File: src/rtl/memshare_virt_pkg.sv
// Shared definitions for the memory-share virtualiser/devirtualiser pair:
// default dimensions and the one-hot slot rotate helper.
package memshare_virt_pkg;

  localparam int VIRTUAL_NUM_DEF   = 2;
  localparam int PORT_BITWIDTH_DEF = 5;
  localparam int SLOT_IDX_W        = $clog2(VIRTUAL_NUM_DEF);
  localparam int ONEHOT_MAX        = 64;

  // Rotate a one-hot vector left within its lowest n bits; bit n-1 wraps to bit 0.
  function automatic logic [ONEHOT_MAX-1:0] onehot_rotl(
    input logic [ONEHOT_MAX-1:0] v,
    input int                    n
  );
    logic [ONEHOT_MAX-1:0] mask;
    mask = (ONEHOT_MAX'(1) << n) - ONEHOT_MAX'(1);
    return ((v << 1) | (v >> (n - 1))) & mask;
  endfunction

endpackage

File: src/rtl/devirt_slot_delay.sv
// Fixed-depth shift register carrying {strobe, one-hot slot} so that the
// capture controls line up with the physical resource output.
module devirt_slot_delay #(
  parameter int DEPTH = 1,
  parameter int WIDTH = 3
) (
  input  logic             sys_clk,
  input  logic             rstn,
  input  logic [WIDTH-1:0] din,
  output logic [WIDTH-1:0] dout
);

  logic [WIDTH-1:0] stage_reg [DEPTH];

  for (genvar gi = 0; gi < DEPTH; gi++) begin : g_stage
    if (gi == 0) begin : g_first
      always_ff @(posedge sys_clk) begin
        if (!rstn) stage_reg[gi] <= '0;
        else       stage_reg[gi] <= din;
      end
    end else begin : g_next
      always_ff @(posedge sys_clk) begin
        if (!rstn) stage_reg[gi] <= '0;
        else       stage_reg[gi] <= stage_reg[gi-1];
      end
    end
  end

  assign dout = stage_reg[DEPTH-1];

endmodule

File: src/rtl/resource_devirtualiser.sv
// Collects serial per-slot results of a time-shared resource into parallel
// virtual ports. Define MEMSHARE_DEVIRT_DBUF_EN to add a shadow round register.
module resource_devirtualiser
  import memshare_virt_pkg::*;
#(
  parameter int VIRTUAL_NUM   = VIRTUAL_NUM_DEF,
  parameter int PORT_BITWIDTH = PORT_BITWIDTH_DEF,
  parameter int PHY_LATENCY   = 1
) (
  input  logic                               sys_clk,
  input  logic                               rstn,
  input  logic                               virSched_en_i,
  input  logic [PORT_BITWIDTH-1:0]           phyDout_i,
  output logic [VIRTUAL_NUM*PORT_BITWIDTH-1:0] virDout_o,
  output logic                               virDout_valid_o,
  input  logic                               virDout_ready_i,
  output logic                               overflow_o
);

  localparam int RW = VIRTUAL_NUM * PORT_BITWIDTH;

  logic [VIRTUAL_NUM-1:0] sched_cnt_reg;
  logic [VIRTUAL_NUM-1:0] sched_cnt_next;
  logic [ONEHOT_MAX-1:0]  sched_rot;
  logic                   unused_rot_hi;

  assign sched_rot      = onehot_rotl(ONEHOT_MAX'(sched_cnt_reg), VIRTUAL_NUM);
  assign unused_rot_hi  = |sched_rot[ONEHOT_MAX-1:VIRTUAL_NUM];
  assign sched_cnt_next = virSched_en_i ? sched_rot[VIRTUAL_NUM-1:0]
                                        : VIRTUAL_NUM'(1);

  always_ff @(posedge sys_clk) begin
    if (!rstn) sched_cnt_reg <= VIRTUAL_NUM'(1);
    else       sched_cnt_reg <= sched_cnt_next;
  end

  logic                   cap_en;
  logic [VIRTUAL_NUM-1:0] cap_slot;

  devirt_slot_delay #(
    .DEPTH (PHY_LATENCY),
    .WIDTH (VIRTUAL_NUM + 1)
  ) u_slot_delay (
    .sys_clk (sys_clk),
    .rstn    (rstn),
    .din     ({virSched_en_i, sched_cnt_reg}),
    .dout    ({cap_en, cap_slot})
  );

  // The last slot never needs storing: it goes straight into the round.
  logic [PORT_BITWIDTH-1:0] collect_reg [VIRTUAL_NUM-1];
  logic [RW-1:0]            round;

  for (genvar gi = 0; gi < VIRTUAL_NUM; gi++) begin : g_slot
    if (gi == VIRTUAL_NUM - 1) begin : g_last
      assign round[gi*PORT_BITWIDTH +: PORT_BITWIDTH] = phyDout_i;
    end else begin : g_store
      always_ff @(posedge sys_clk) begin
        if (!rstn)                        collect_reg[gi] <= '0;
        else if (cap_en && cap_slot[gi])  collect_reg[gi] <= phyDout_i;
      end
      assign round[gi*PORT_BITWIDTH +: PORT_BITWIDTH] = collect_reg[gi];
    end
  end

  logic complete;
  logic handshake;

  assign complete  = cap_en & cap_slot[VIRTUAL_NUM-1];
  assign handshake = virDout_valid_o & virDout_ready_i;

  logic [RW-1:0] dout_reg, dout_next;
  logic          valid_reg, valid_next;
  logic          ovf_reg, ovf_next;

`ifdef MEMSHARE_DEVIRT_DBUF_EN
  logic [RW-1:0] shadow_reg, shadow_next;
  logic          shadow_valid_reg, shadow_valid_next;

  always_comb begin
    dout_next         = dout_reg;
    valid_next        = valid_reg;
    ovf_next          = ovf_reg;
    shadow_next       = shadow_reg;
    shadow_valid_next = shadow_valid_reg;
    if (handshake) begin
      if (shadow_valid_reg) begin
        dout_next         = shadow_reg;
        shadow_valid_next = complete;
        if (complete) shadow_next = round;
      end else if (complete) begin
        dout_next = round;
      end else begin
        valid_next = 1'b0;
      end
    end else if (complete) begin
      if (!valid_reg) begin
        dout_next  = round;
        valid_next = 1'b1;
      end else if (!shadow_valid_reg) begin
        shadow_next       = round;
        shadow_valid_next = 1'b1;
      end else begin
        ovf_next = 1'b1;
      end
    end
  end

  always_ff @(posedge sys_clk) begin
    if (!rstn) begin
      shadow_reg       <= '0;
      shadow_valid_reg <= 1'b0;
    end else begin
      shadow_reg       <= shadow_next;
      shadow_valid_reg <= shadow_valid_next;
    end
  end
`else
  always_comb begin
    dout_next  = dout_reg;
    valid_next = valid_reg;
    ovf_next   = ovf_reg;
    if (complete && (!valid_reg || virDout_ready_i)) begin
      dout_next  = round;
      valid_next = 1'b1;
    end else if (complete) begin
      ovf_next = 1'b1;
    end else if (handshake) begin
      valid_next = 1'b0;
    end
  end
`endif

  always_ff @(posedge sys_clk) begin
    if (!rstn) begin
      dout_reg  <= '0;
      valid_reg <= 1'b0;
      ovf_reg   <= 1'b0;
    end else begin
      dout_reg  <= dout_next;
      valid_reg <= valid_next;
      ovf_reg   <= ovf_next;
    end
  end

  assign virDout_o       = dout_reg;
  assign virDout_valid_o = valid_reg;
  assign overflow_o      = ovf_reg;

endmodule

File: config.mk
export PLATFORM = ihp-sg13g2
export DESIGN_NAME = resource_devirtualiser
export DESIGN_NICKNAME = d
export VERILOG_FILES = /design/src/rtl/memshare_virt_pkg.sv /design/src/rtl/devirt_slot_delay.sv /design/src/rtl/resource_devirtualiser.sv
export SDC_FILE = /design/constraint.sdc
export NUM_CORES = 1
export LEC_CHECK = 0
export ABC_CLOCK_PERIOD_IN_PS = 2270
export BUFFER_PORTS_ARGS = -buffer_cell sg13g2_buf_1
export CAP_MARGIN = 20
export CORE_MARGIN = 20
export CORE_UTILIZATION = 38
export DETAILED_ROUTE_END_ITERATION = 12
export SYNTH_ARGS = -nofsm -noshare
export SYNTH_HDL_FRONTEND = slang
export SYNTH_SLANG_ARGS = --single-unit
File: constraint.sdc
create_clock -name sys_clk -period 2.27 [get_ports sys_clk]
set_input_delay 0.227 -clock sys_clk [delete_from_list [all_inputs] [get_ports sys_clk]]
set_output_delay 0.227 -clock sys_clk [all_outputs]
set_load 0.1 [all_outputs]
File: ihp-sg13g2_excerpts/config.mk
# From ihp-sg13g2/config.mk (excerpt)
# The design's config.mk overrides what is set with ?=.
export DONT_USE_CELLS += \
sg13g2_lgcp_1 \
sg13g2_sighold \
sg13g2_slgcp_1 \
sg13g2_dfrbp_2
export IO_PLACER_V ?= Metal2
export IO_PLACER_H ?= Metal3
export MIN_ROUTING_LAYER    ?= Metal2
export MAX_ROUTING_LAYER    ?= Metal5
File: ihp-sg13g2_excerpts/tech.lef
# From ihp-sg13g2/lef/sg13g2_tech.lef (excerpt)
LAYER Metal2
  TYPE ROUTING ;
  DIRECTION VERTICAL ;
  PITCH 0.48 ;
  WIDTH 0.20 ;
END Metal2
LAYER Metal3
  TYPE ROUTING ;
  DIRECTION HORIZONTAL ;
  PITCH 0.42 ;
  WIDTH 0.20 ;
END Metal3
LAYER Metal4
  TYPE ROUTING ;
  DIRECTION VERTICAL ;
  PITCH 0.48 ;
  WIDTH 0.20 ;
END Metal4
LAYER Metal5
  TYPE ROUTING ;
  DIRECTION HORIZONTAL ;
  PITCH 0.42 ;
  WIDTH 0.20 ;
END Metal5
# From ihp-sg13g2/lef/sg13g2_stdcell.lef (excerpt)
SITE CoreSite
  CLASS CORE ;
  SIZE 0.48 BY 3.78 ;
END CoreSite
File: ihp-sg13g2_excerpts/setRC.tcl
# From ihp-sg13g2/setRC.tcl (excerpt)
# Resistance in kohm and capacitance in pF, per um of wire. Final timing uses extracted values instead.
set_layer_rc -layer Metal2 -resistance 2.53519E-03 -capacitance 1.69121E-04
set_layer_rc -layer Metal3 -resistance 1.54329E-03 -capacitance 1.82832E-04
set_layer_rc -layer Metal4 -resistance 6.31424E-04 -capacitance 1.66454E-04
set_layer_rc -layer Metal5 -resistance 6.84051E-04 -capacitance 8.57431E-05
set_wire_rc -signal -resistance 2.07259E-03 -capacitance 1.73072E-04
set_wire_rc -clock -resistance 2.48603E-03 -capacitance 1.44812E-04
File: ihp-sg13g2_excerpts/cells.lib
/* An excerpt, not the whole library; the values are those that the flow read. Cells: for some kinds
   of gate, the type with the most total area after synthesis of run 1. It also covers part of the
   worst setup path after layout of run 1. Delay tables are given for some arcs of that path, cut to
   the rows and columns near its slews and loads. Of an arc's conditions, only those that set its
   delay on the path are kept. The other tables are samples, cut to their first index points.
   Everything else is left out. */
/* ihp-sg13g2/lib/sg13g2_stdcell_typ_1p20V_25C.lib */
library (sg13g2_stdcell_typ_1p20V_25C) {
  delay_model : table_lookup;
  capacitive_load_unit (1,pf);
  leakage_power_unit : "1pW";
  time_unit : "1ns";
  voltage_unit : "1V";
  nom_temperature : 25;
  nom_voltage : 1.2;
  operating_conditions (sg13g2_stdcell_typ_1p20V_25C) {
    process : 1;
    temperature : 25;
    voltage : 1.2;
  }
  power_lut_template (POWER_7x7ds1) {
    variable_1 : input_transition_time;
    variable_2 : total_output_net_capacitance;
  }
  lu_table_template (TIMING_DELAY_7x7ds1) {
    variable_1 : input_net_transition;
    variable_2 : total_output_net_capacitance;
  }
  power_lut_template (passive_POWER_7x1ds1) {
    variable_1 : input_transition_time;
  }
  cell (sg13g2_and2_1) {
    area : 9.072;
    cell_leakage_power : 137.61;
    pin (X) {
      direction : "output";
      function : "(A*B)";
      max_capacitance : 0.3;
    }
    pin (A) {
      direction : "input";
      capacitance : 0.00254256;
      rise_capacitance : 0.00254437;
      fall_capacitance : 0.00254074;
    }
    pin (B) {
      direction : "input";
      capacitance : 0.00253612;
      rise_capacitance : 0.0025895;
      fall_capacitance : 0.00248274;
    }
  }
  cell (sg13g2_and2_2) {
    area : 10.8864;
    pin (X) {
      direction : "output";
      function : "(A*B)";
      max_capacitance : 0.6;
      timing () {
        related_pin : "A";
        timing_sense : positive_unate;
        timing_type : combinational;
        cell_rise (TIMING_DELAY_7x7ds1) {
          index_1 ("0.0186, 0.0966, 0.174");
          index_2 ("0.001, 0.0468, 0.078");
          values ( \
            "0.0820807, 0.159907, 0.203916", \
            "0.118442, 0.19711, 0.241118", \
            "0.144467, 0.225039, 0.269157" \
          );
        }
      }
    }
    pin (A) {
      direction : "input";
      capacitance : 0.00253864;
      rise_capacitance : 0.00254264;
      fall_capacitance : 0.00253463;
    }
    pin (B) {
      direction : "input";
      capacitance : 0.00255322;
      rise_capacitance : 0.00261141;
      fall_capacitance : 0.00249503;
    }
  }
  cell (sg13g2_buf_8) {
    area : 23.5872;
    cell_leakage_power : 692.69;
    pin (X) {
      direction : "output";
      function : "A";
      max_capacitance : 2.4;
    }
    pin (A) {
      direction : "input";
      capacitance : 0.00856578;
      rise_capacitance : 0.00870885;
      fall_capacitance : 0.00842272;
    }
  }
  cell (sg13g2_dfrbpq_1) {
    area : 48.9888;
    cell_leakage_power : 510.516;
    pin (Q) {
      direction : "output";
      function : "IQ";
      max_capacitance : 0.3;
      timing () {
        related_pin : "CLK";
        timing_sense : non_unate;
        timing_type : rising_edge;
        cell_rise (TIMING_DELAY_7x7ds1) {
          index_1 ("0.0186, 0.0966, 0.174");
          index_2 ("0.001, 0.0234, 0.039");
          values ( \
            "0.156312, 0.221556, 0.264872", \
            "0.193883, 0.259702, 0.303134", \
            "0.219552, 0.28525, 0.328671" \
          );
        }
      }
    }
    pin (CLK) {
      direction : "input";
      capacitance : 0.00276968;
      rise_capacitance : 0.00296935;
      fall_capacitance : 0.00253673;
      internal_power () {
        rise_power (passive_POWER_7x1ds1) {
          index_1 ("0.0186, 0.0966");
          values ( \
            "0.0110468, 0.0106605" \
          );
        }
      }
    }
    pin (D) {
      direction : "input";
      capacitance : 0.00141962;
      rise_capacitance : 0.00140953;
      fall_capacitance : 0.00142972;
    }
    pin (RESET_B) {
      direction : "input";
      capacitance : 0.00508666;
      rise_capacitance : 0.00509659;
      fall_capacitance : 0.00507838;
    }
    ff (IQ,IQN) {
      clear : "RESET_B'";
      clocked_on : "CLK";
      next_state : "D";
    }
  }
  cell (sg13g2_mux2_1) {
    area : 18.144;
    cell_leakage_power : 246.339;
    pin (X) {
      direction : "output";
      function : "(!S*A0)+(S*A1)";
      max_capacitance : 0.3;
      timing () {
        related_pin : "S";
        timing_sense : negative_unate;
        timing_type : combinational;
        when : "(A0 * !A1)";
        cell_fall (TIMING_DELAY_7x7ds1) {
          index_1 ("0.0966, 0.174");
          index_2 ("0.001, 0.0234");
          values ( \
            "0.171992, 0.237997", \
            "0.193266, 0.259153" \
          );
        }
      }
      internal_power () {
        related_pin : "S";
        rise_power (POWER_7x7ds1) {
          index_1 ("0.0186, 0.0966");
          index_2 ("0.001, 0.0234, 0.039");
          values ( \
            "0.00907677, 0.00945737, 0.00948487", \
            "0.00898543, 0.00934673, 0.00940513" \
          );
        }
      }
    }
    pin (A0) {
      direction : "input";
      capacitance : 0.00278055;
      rise_capacitance : 0.00282301;
      fall_capacitance : 0.00273808;
    }
    pin (A1) {
      direction : "input";
      capacitance : 0.00288461;
      rise_capacitance : 0.0029269;
      fall_capacitance : 0.00284232;
    }
    pin (S) {
      direction : "input";
      capacitance : 0.00505031;
      rise_capacitance : 0.00509659;
      fall_capacitance : 0.00500403;
    }
  }
  cell (sg13g2_nor2b_2) {
    area : 12.7008;
    cell_leakage_power : 219.031;
    pin (Y) {
      direction : "output";
      function : "!(A+!B_N)";
      max_capacitance : 0.6;
      timing () {
        related_pin : "B_N";
        timing_sense : positive_unate;
        timing_type : combinational;
        cell_rise (TIMING_DELAY_7x7ds1) {
          index_1 ("0.0186, 0.0966, 0.174");
          index_2 ("0.001, 0.0468");
          values ( \
            "0.0785573, 0.213982", \
            "0.116584, 0.252127", \
            "0.14183, 0.278166" \
          );
        }
      }
    }
    pin (A) {
      direction : "input";
      capacitance : 0.00567165;
      rise_capacitance : 0.00582798;
      fall_capacitance : 0.00551533;
    }
    pin (B_N) {
      direction : "input";
      capacitance : 0.00268047;
      rise_capacitance : 0.00272502;
      fall_capacitance : 0.00263592;
    }
  }
}
Cells and area after synthesis of run 1, for the excerpt's cell types

Cells by type:

| library cell    | number | area of all instances (sq um) |
|---|---|---|
| dfrbpq_1        | 22     | 1077.8 |
| mux2_1          | 15     | 272.2 |
| and2_1          | 29     | 263.1 |
| nor2b_2         | 2      | 25.4 |
| buf_8           | 1      | 23.6 |
| and2_2          | 1      | 10.9 |
| other types (7) | 10     | 83.5 |
| total           | 80     | 1756.3 |

Cell delays on the worst setup path of the routed design of run 1

With extracted wires. A load is pins plus wire; the timer also models wire resistance, so a delay can differ from the table's value at that load.

Path kind: register to register
Clock arrival at the launching flip-flop: 0.1906 ns

Arc by arc:

| library cell | arc    | edge in and out | input wire delay (ns) | input transition (ns) | fanout | output load (pF) | cell delay (ns) | arrival at the output (ns) |
|---|---|---|---|---|---|---|---|---|
| dfrbpq_1     | CLK->Q | rise->rise      | 0.0000                | 0.0626                | 2      | 0.0096           | 0.2026          | 0.3931 |
| and2_2       | A->X   | rise->rise      | 0.0000                | 0.0484                | 3      | 0.0112           | 0.1133          | 0.5065 |
| nor2b_2      | B_N->Y | rise->rise      | 0.0000                | 0.0408                | 6      | 0.0374           | 0.1965          | 0.7030 |
| buf_1        | A->X   | rise->rise      | 0.0009                | 0.1685                | 5      | 0.0320           | 0.1932          | 0.8971 |
| mux2_1       | S->X   | rise->fall      | 0.0004                | 0.1368                | 1      | 0.0043           | 0.1929          | 1.0904 |

Arrival: 1.0904 ns
Data required time: 2.3522 ns
Setup slack: 1.2618 ns

==> results of run 1 <==
worst max path at each step:
stage | start | slack, ns | to | cells after the start
after CTS | u_slot_delay.stage_reg[0][2]$_SDFF_PN0_ | 1.25 | virDout_o[0]$_SDFFE_PN0P_ | 4
after global routing | u_slot_delay.stage_reg[0][2]$_SDFF_PN0_ | 1.19 | virDout_o[0]$_SDFFE_PN0P_ | 4
final | u_slot_delay.stage_reg[0][2]$_SDFF_PN0_ | 1.26 | virDout_o[0]$_SDFFE_PN0P_ | 4
after floorplan | virDout_valid_o$_SDFFE_PN0P_ | 1.24 | virDout_o[0]$_SDFFE_PN0P_ | 4
after global placement | rstn | 1.21 | virDout_o[9]$_SDFFE_PN0P_ | 6
after detailed placement | rstn | 1.18 | virDout_o[9]$_SDFFE_PN0P_ | 6
logic make-up (layout without fill, tap and decap cells):
family	after synthesis	after routing
AO/OA/AOI/OAI	1	1
buffers and inverters	4	32
flip-flops	22	22
multiplexers	15	15
other	1	22
AND/OR/NAND/NOR	37	37
through the flow:
step,cells,utilization,area [um2],worst slack (ns)
detailed placement,122,0.470,2040,1.18
global placement,122,0.470,2040,1.21
global route,129,0.483,2100,1.19
CTS,129,0.483,2100,1.25
finish,129,0.483,2100,1.26
floorplan,101,-,1910,1.24
worst reg2reg max path, delay by kind of cell, from the launching register on:
family | cells | stage delay [ns]
and+or+nand+nor | 2 | 0.31
DFF | 1 | 0.20
buffers and inverters | 1 | 0.19
muxes | 1 | 0.19
power by group through the flow:
| stage | registers, mW | logic (mW) | clock network [mW] |
|---|---|---|---|
| 2_1_floorplan | 0.544 | 0.0205 | 0 |
| 3_3_place_gp | 0.540 | 0.0317 | 0 |
| 3_5_place_dp | 0.540 | 0.0324 | 0 |
| 4_1_cts | 0.529 | 0.0326 | 0.134 |
| 5_1_grt | 0.528 | 0.0364 | 0.149 |
| 6_report | 0.530 | 0.0328 | 0.127 |
area by class of cell:
type                       count  area share
sequential                    22       0.513
clock inverter                 2     0.00518
multi-input combinational     53       0.298
clock buffer                   5      0.0216
tie                           22      0.0760
timing repair buffer          25      0.0864
layout by cell type (no fill, tap or decap), drive strengths merged:
| cell | Yosys | final |
|---|---|---|
| nor2 | 1 | 1 |
| and2 | 30 | 30 |
| dfrbpq | 22 | 22 |
| tiehi | 1 | 22 |
| mux2 | 15 | 15 |
| buf | 4 | 30 |
| nand2 | 1 | 1 |
| nand2b | 1 | 1 |
| inv | 0 | 2 |
| nor2b | 4 | 4 |
| a21oi | 1 | 1 |
per-layer routing:
layer,track usage,vias to the layer above
Metal1,-,348
Metal2,0.0794,236
Metal3,0.0538,2
Metal4,0,0
Metal5,0,-
==> flow_summary_export.csv, run 1 <==
group,metric,value,unit
synth,yosys.area.top_type_share,0.614,
timing,period_share,0.444,
synth,ys_ff_latch,22,
timing,tightest_slew,0.425,ns
clock_tree,htreeDepth,2,
job,maxCapViolCount,0,
pwr,power.switching,0.101,mW
grt,grt_overflow_total,0,
route,remaining_drc_errors,0,
placement,gp_congestion,0.485,
timing,maxSlewHeadroom,0.831,
critical_path,rr_endpoint,"virDout_o[0]$_SDFFE_PN0P_",
clock_tree,clk_latency,0.19,ns
synth,yosys.area_share.simple,0.196,
route,dr_wl_metal3,1.07,mm
critical_path,crit_buf_inv,1,
floorplanning,die_y,108,um
layout,areaGrowthSynthToFinish,19.6,%
clock_tree,cts_buffers,5,
clock_tree,clk_pin_slew,0.06,ns
clock_tree,numClockSinks,22,
critical_path,worstRegToRegCells,4,
timing,skew,0.00394,ns
critical_path,slowest_delay,0.20,ns
grt,grt_pass1_wl,3.82,mm
critical_path,critPathLaunchType,"flip-flop",
route,routed_wl,2.42,mm
synth,synth_warnings,2,
grt,grt_pass1_vias,668,
synth,synth_compound_area_frac,0.00517,
pwr,p_seq_frac,0.769,
layout,largest_reg_flops,10,
outcome,status,"finished clean",
critical_path,critPathTopFamily,"simple AND/OR/NAND/NOR gates",
synth,synth_cell_types,13,
timing,hold_violations,0,
pwr,ir_drop,0.00267,V
worst_hold_path,min_path_type,"input pin to flip-flop",
layout,nFillCells,248,
worst_hold_path,hp-start,"virSched_en_i",
pwr,fin_total_pwr,0.689,mW
synth,synth_ff_type,"dfrbpq_1",
route,wl_per_cell,18.7,um
pwr,p_sw_frac,0.147,
layout,regArea,0.00108,mm2
timing,setup_viol_count_final,0,
route,routed_via_density,4.54,
synth,synth_comb_area_leader,"simple AND/OR/NAND/NOR gates",
timing,fmax,992,MHz
placement,hpwl,1.92,mm
route,drt_first_iter_violations,17,
critical_path,end_kind,"flip-flop",
floorplanning,die_x,108,um
critical_path,criticalPathCategory,"flip-flop to flip-flop",
critical_path,r2r_slack,1.26,ns
worst_hold_path,worstHoldEndpoint,"sched_cnt_reg[1]$_SDFF_PN0_",
timing,finalMaxSlewViolations,0,
route,drtAntennaViolNets,0,
timing,tns,0,ns
timing,period_minus_slack,1.01,ns
route,wl_metal2,1.34,mm
critical_path,critPathSlowestCell,"dfrbpq_1",
synth,ys_top_cells_by_area,"dfrbpq_1 61%, mux2_1 15%, and2_1 15%, nor2b_2 1.4%, buf_8 1.3%",
floorplanning,num_rows,17,
floorplanning,core,0.00435,mm2
synth,synth_top_cells_by_count,"29 x and2_1, 22 x dfrbpq_1, 15 x mux2_1, 3 x buf_1",
synth,avgSynthCellArea,22.0,um2
layout,antenna_cells,0,
synth,netlist_instances,80,
clock_tree,cts_setup_buffers,0,
critical_path,arrival,1.09,ns
placement,io_buffers,20,
pwr,p_leak,149,nW
pwr,power-per-cell-area,328,mW/mm2
pwr,clkPwrFrac,0.184,
timing,grt_setup_unrepaired,"no",
route,drt_first_pass_iters,4,
pwr,comb_power_share,0.048,
timing,hold-worst-slack,0.188,ns
grt,grt_max_degree,9,
clock_tree,cts_tree,"built",
pwr,p_int,0.588,mW
floorplanning,start_util,0.404,
timing,drv_fanout,0,
layout,multiInputGateArea,626,um2
clock_tree,postCtsHoldBufs,0,
worst_hold_path,holdPathStages,2,
floorplanning,taps,0,
layout,drive_gt1_frac,0.0698,
synth,synth_most_common_cell,"and2_1",
grt,grt_antenna_before_repair,0,
route,dr_wl_metal4,5,um
critical_path,r2r_start,"u_slot_delay.stage_reg[0][2]$_SDFF_PN0_",
synth,yosysSeqAreaShare,0.614,
synth,yosysTopAreaCell,"dfrbpq_1",
route,top_layer,"Metal4",
critical_path,cp.required,2.35,ns
grt,grt_usage,0.0325,
layout,final_nets,138,
synth,synth_area,0.00176,mm2
critical_path,cp_cell_sequence,"and2_2 > nor2b_2 > buf_1 > mux2_1",
clock_tree,cts-root-buf,"buf_2",
synth,muxShareOfSynthArea,0.155,
clock_tree,post_cts_resized,0,
floorplanning,io_pins,21,
route,vias,586,
critical_path,cp_max_fo,6,
floorplanning,die_area,0.0117,mm2
synth,synthXorXnorAreaFrac,0,
clock_tree,clockBufferDepth,2,
No activity file was read; power rests on OpenSTA's default activity.
==> run 2: changes to the inputs <==
- ABC_CLOCK_PERIOD_IN_PS: 2270 -> 1000
- clock period: 2.27 -> 1 ns (I/O delays scaled with it)
==> flow_summary_export.csv, run 2 (same netlist as run 1, synthesis figures left out) <==
group,metric,value,unit
placement,hpwl,1.96,mm
worst_hold_path,hp-start,"virSched_en_i",
timing,hold_violations,0,
floorplanning,num_rows,17,
grt,grt_overflow_total,0,
timing,period_share,0.883,
critical_path,cp_max_fo,8,
pwr,p_leak,146,nW
clock_tree,htreeDepth,2,
floorplanning,die_y,108,um
worst_hold_path,min_path_type,"input pin to flip-flop",
clock_tree,post_cts_resized,0,
placement,postPlaceCellArea,0.00209,mm2
clock_tree,cts_setup_buffers,0,
floorplanning,io_pins,21,
timing,tightest_slew,0.217,ns
floorplanning,die_x,108,um
critical_path,cp.required,1.09,ns
timing,period_minus_slack,0.883,ns
placement,dpl_worst_slack,0.123,ns
clock_tree,postCtsHoldBufs,0,
critical_path,critPathLaunchType,"flip-flop",
critical_path,rr_endpoint,"virDout_o[9]$_SDFFE_PN0P_",
layout,fin_area,0.00215,mm2
route,dr_wl_metal3,1.17,mm
pwr,ir_drop,0.00312,V
clock_tree,cts_tree,"built",
clock_tree,cts_buffers,5,
job,maxCapViolCount,0,
grt,grt_pass1_vias,689,
clock_tree,clockBufferDepth,2,
floorplanning,start_util,0.404,
layout,final_common_cell,"and2_1",
grt,grt_max_degree,9,
route,remaining_drc_errors,0,
critical_path,r2r_slack,0.12,ns
route,wl_per_cell,18.8,um
route,routed_via_density,4.46,
critical_path,criticalPathCategory,"flip-flop to flip-flop",
placement,gp_congestion,0.498,
clock_tree,clk_pin_slew,0.07,ns
placement,io_buffers,20,
floorplanning,die_area,0.0117,mm2
layout,antenna_cells,0,
critical_path,worstRegToRegCells,4,
layout,drive_gt1_frac,0.174,
floorplanning,core,0.00435,mm2
grt,grt_pass1_wl,4.13,mm
timing,fmax,1130,MHz
timing,maxSlewHeadroom,0.914,
clock_tree,numClockSinks,22,
timing,grt_setup_unrepaired,"no",
floorplanning,taps,0,
grt,grt_antenna_before_repair,0,
critical_path,end_kind,"flip-flop",
route,wl_metal2,1.31,mm
worst_hold_path,worstHoldEndpoint,"sched_cnt_reg[1]$_SDFF_PN0_",
layout,nFillCells,258,
layout,areaGrowthSynthToFinish,22.6,%
route,routed_wl,2.48,mm
grt,grt_usage,0.0356,
timing,fin_ws,0.117,ns
critical_path,arrival,0.97,ns
layout,final_nets,140,
timing,skew,0.00703,ns
timing,drv_fanout,0,
route,drtAntennaViolNets,0,
clock_tree,clk_latency,0.20,ns
worst_hold_path,holdPathStages,2,
timing,setup_viol_count_final,0,
route,vias,589,
route,drt_first_iter_violations,35,
clock_tree,cts-root-buf,"buf_2",
route,drt_first_pass_iters,2,
pwr,power-per-cell-area,735,mW/mm2
critical_path,r2r_start,"u_slot_delay.stage_reg[0][2]$_SDFF_PN0_",
layout,final_cell_mix,"29 x and2_1, 22 x tiehi, 21 x dfrbpq_1, 17 x buf_2",
layout,largest_reg_flops,10,
route,top_layer,"Metal3",
timing,finalMaxSlewViolations,0,
outcome,status,"finished clean",
timing,tns,0,ns
route,dr_wl_metal4,0,um
-- run 2: changes by cell type in the layout (fill, tap and decap cells not counted), sizes merged --
| cell | previous run | this run |
|---|---|---|
| buf | 30 | 33 |
-- run 2: stage by stage --
step,cells,hold WS [ns],util,power (mW)
after floorplan,101,0.187,-,1.28
after global placement,124,0.259,0.481,1.30
after detailed placement,124,0.267,0.481,1.30
after CTS,132,0.0485,0.495,1.60
after global routing,132,0.0425,0.495,1.64
final,132,0.0598,0.495,1.58
-- run 2: power breakdown --
part           total, mW  internal [mW]  switching (mW)
clock network      0.304          0.117           0.187
logic             0.0762         0.0332          0.0430
registers           1.20           1.20         0.00458
-- run 2: area by class of cell --
cell class                      count  area [um2]  area share
Clock buffer                        6        52.6      0.0244
Clock inverter                      2        10.9     0.00505
Multi-Input combinational cell     53         626       0.291
Sequential cell                    22        1080       0.501
Tie cell                           22         160      0.0741
Timing Repair Buffer               27         225       0.104
-- run 2: worst max-delay path by stage --
stage,from,endpoint,slack (ns)
after global placement,u_slot_delay.stage_reg[0][2]$_SDFF_PN0_,virDout_o[9]$_SDFFE_PN0P_,0.15
after CTS,u_slot_delay.stage_reg[0][2]$_SDFF_PN0_,virDout_o[9]$_SDFFE_PN0P_,0.11
final,u_slot_delay.stage_reg[0][2]$_SDFF_PN0_,virDout_o[9]$_SDFFE_PN0P_,0.12
after detailed placement,u_slot_delay.stage_reg[0][2]$_SDFF_PN0_,virDout_o[0]$_SDFFE_PN0P_,0.12
after floorplan,virDout_valid_o$_SDFFE_PN0P_,virDout_o[0]$_SDFFE_PN0P_,0.14
after global routing,u_slot_delay.stage_reg[0][2]$_SDFF_PN0_,virDout_o[0]$_SDFFE_PN0P_,0.06
-- run 2: critical path, cell delays in order, from the launching register on --
cell,delay [ns]
dfrbpq_1,0.20
and2_2,0.11
nor2b_2,0.14
buf_4,0.15
mux2_1,0.17
-- run 2: per-layer routing --
layer / GRT usage / up-vias
Metal5: 0 / -
Metal4: 0 / 0
Metal3: 0.0596 / 0
Metal2: 0.0859 / 235
Metal1: - / 354
==> run 3: changes to the inputs <==
- CELL_PAD_IN_SITES_DETAIL_PLACEMENT: not set -> 0
- CELL_PAD_IN_SITES_GLOBAL_PLACEMENT: not set -> 2
- CORE_MARGIN: 20 -> not set
- CORE_UTILIZATION: 38 -> 37
- PLACE_DENSITY_LB_ADDON: not set -> 0.1
==> flow_summary_export.csv, run 3 (same netlist as run 1, synthesis figures left out) <==
group,metric,value,unit
clock_tree,cts-root-buf,"buf_2",
route,top_layer,"Metal4",
layout,nFillCells,266,
timing,hold_violations,0,
grt,grt_max_degree,9,
pwr,p_leak,148,nW
route,drt_first_pass_iters,3,
route,wl_metal2,1.34,mm
critical_path,arrival,0.92,ns
critical_path,r2r_start,"u_slot_delay.stage_reg[0][2]$_SDFF_PN0_",
timing,finalMaxSlewViolations,0,
route,wl_per_cell,19.7,um
grt,grt_pass1_vias,714,
clock_tree,cts_buffers,5,
layout,final_util,0.489,
job,maxCapViolCount,0,
critical_path,cp.required,1.09,ns
timing,grt_setup_unrepaired,"no",
critical_path,critPathLaunch,"u_slot_delay.stage_reg[0][2]$_SDFF_PN0_",
floorplanning,die_x,104,um
placement,hpwl,1.97,mm
timing,fmax,1200,MHz
clock_tree,numClockSinks,22,
grt,grt_antenna_before_repair,0,
layout,final_common_cell,"and2_1",
worst_hold_path,hp-start,"virSched_en_i",
route,drt_first_iter_violations,7,
route,vias,614,
clock_tree,clk_pin_slew,0.06,ns
timing,period_minus_slack,0.833,ns
critical_path,critPathLaunchType,"flip-flop",
timing,tns,0,ns
layout,multiInputGateArea,626,um2
critical_path,critPathSlowestCell,"dfrbpq_1",
timing,drv_fanout,0,
timing,fin_ws,0.167,ns
clock_tree,cts_setup_buffers,0,
grt,grt_pass1_wl,4.25,mm
floorplanning,io_pins,21,
pwr,power-per-cell-area,736,mW/mm2
clock_tree,clk_latency,0.20,ns
clock_tree,postCtsHoldBufs,0,
clock_tree,htreeDepth,2,
outcome,status,"finished clean",
timing,maxSlewHeadroom,0.914,
route,routed_wl,2.58,mm
critical_path,cp_max_fo,4,
worst_hold_path,min_path_type,"input pin to flip-flop",
grt,grt_usage,0.0381,
placement,io_buffers,20,
route,dr_wl_metal3,1.23,mm
placement,gp_congestion,0.472,
grt,grt_overflow_total,0,
timing,tightest_slew,0.215,ns
layout,final_nets,140,
critical_path,cp_cell_sequence,"and2_2 > nor2b_2 > buf_1 > mux2_1",
layout,final_cell_mix,"29 x and2_1, 22 x tiehi, 21 x dfrbpq_1, 18 x buf_2, 15 x mux2_1",
route,dr_wl_metal4,10,um
clock_tree,cts_tree,"built",
floorplanning,die_y,104,um
floorplanning,core,0.00438,mm2
layout,largest_reg_flops,10,
layout,drive_gt1_frac,0.176,
critical_path,end_kind,"flip-flop",
pwr,fin_total_pwr,1.58,mW
timing,skew,0.00326,ns
timing,period_share,0.833,
placement,dpl_worst_slack,0.167,ns
critical_path,slowest_delay,0.20,ns
floorplanning,num_rows,17,
floorplanning,die_area,0.0108,mm2
floorplanning,taps,0,
floorplanning,start_util,0.401,
layout,antenna_cells,0,
pwr,ir_drop,0.00638,V
route,drtAntennaViolNets,0,
clock_tree,clockBufferDepth,2,
timing,setup_viol_count_final,0,
clock_tree,post_cts_resized,0,
worst_hold_path,holdPathStages,2,
route,routed_via_density,4.69,
route,remaining_drc_errors,0,
critical_path,criticalPathCategory,"flip-flop to flip-flop",
layout,areaGrowthSynthToFinish,21.9,%
critical_path,worstRegToRegCells,4,
layout,regArea,0.00108,mm2
-- run 3: changes by cell type in the layout (fill, tap and decap cells not counted) --
cell / delta
buf_4: -1
buf_2: +1
buf_1: -1
-- run 3: path summary, 6_finish.rpt --
kind	endpoint	slack [ns]
worst max-delay path	virDout_o[8]$_SDFFE_PN0P_	0.17
worst min-delay path	sched_cnt_reg[1]$_SDFF_PN0_	0.05
worst max register to register	virDout_o[8]$_SDFFE_PN0P_	0.17
worst min register to register	u_slot_delay.stage_reg[0][1]$_SDFF_PN0_	0.28
-- run 3: layer usage --
metal	global-route usage	vias to the layer above
Metal1	-	351
Metal2	0.0869	261
Metal3	0.0677	2
Metal4	0	0
Metal5	0	-
-- run 3: stage by stage --
step | instances | hold slack (ns) | area, um2
global placement | 124 | 0.261 | 2080
global route | 131 | 0.0255 | 2140
CTS | 131 | 0.0443 | 2140
detailed placement | 124 | 0.264 | 2080
floorplan | 101 | 0.187 | 1910
finish | 131 | 0.0532 | 2140
-- run 3: layout make-up --
cell class              count  share of cell area
multi-input cells          53               0.292
repair buffers             27               0.103
tie cells                  22              0.0746
clock buffers               5              0.0212
flip-flops and latches     22               0.504
clock inverters             2             0.00508
-- run 3: critical path, delay by kind of cell, from the launching register on --
family	cells	cell delay, ns
flip-flops	1	0.20
multiplexers	1	0.18
AND/OR/NAND/NOR	2	0.22
buffers and inverters	1	0.13
-- run 3: power breakdown --
part | switching, mW | total (mW) | internal (mW)
combinational | 0.0437 | 0.0761 | 0.0325
clock | 0.192 | 0.298 | 0.106
sequential | 0.00491 | 1.20 | 1.20
total | 0.240 | 1.58 | 1.34
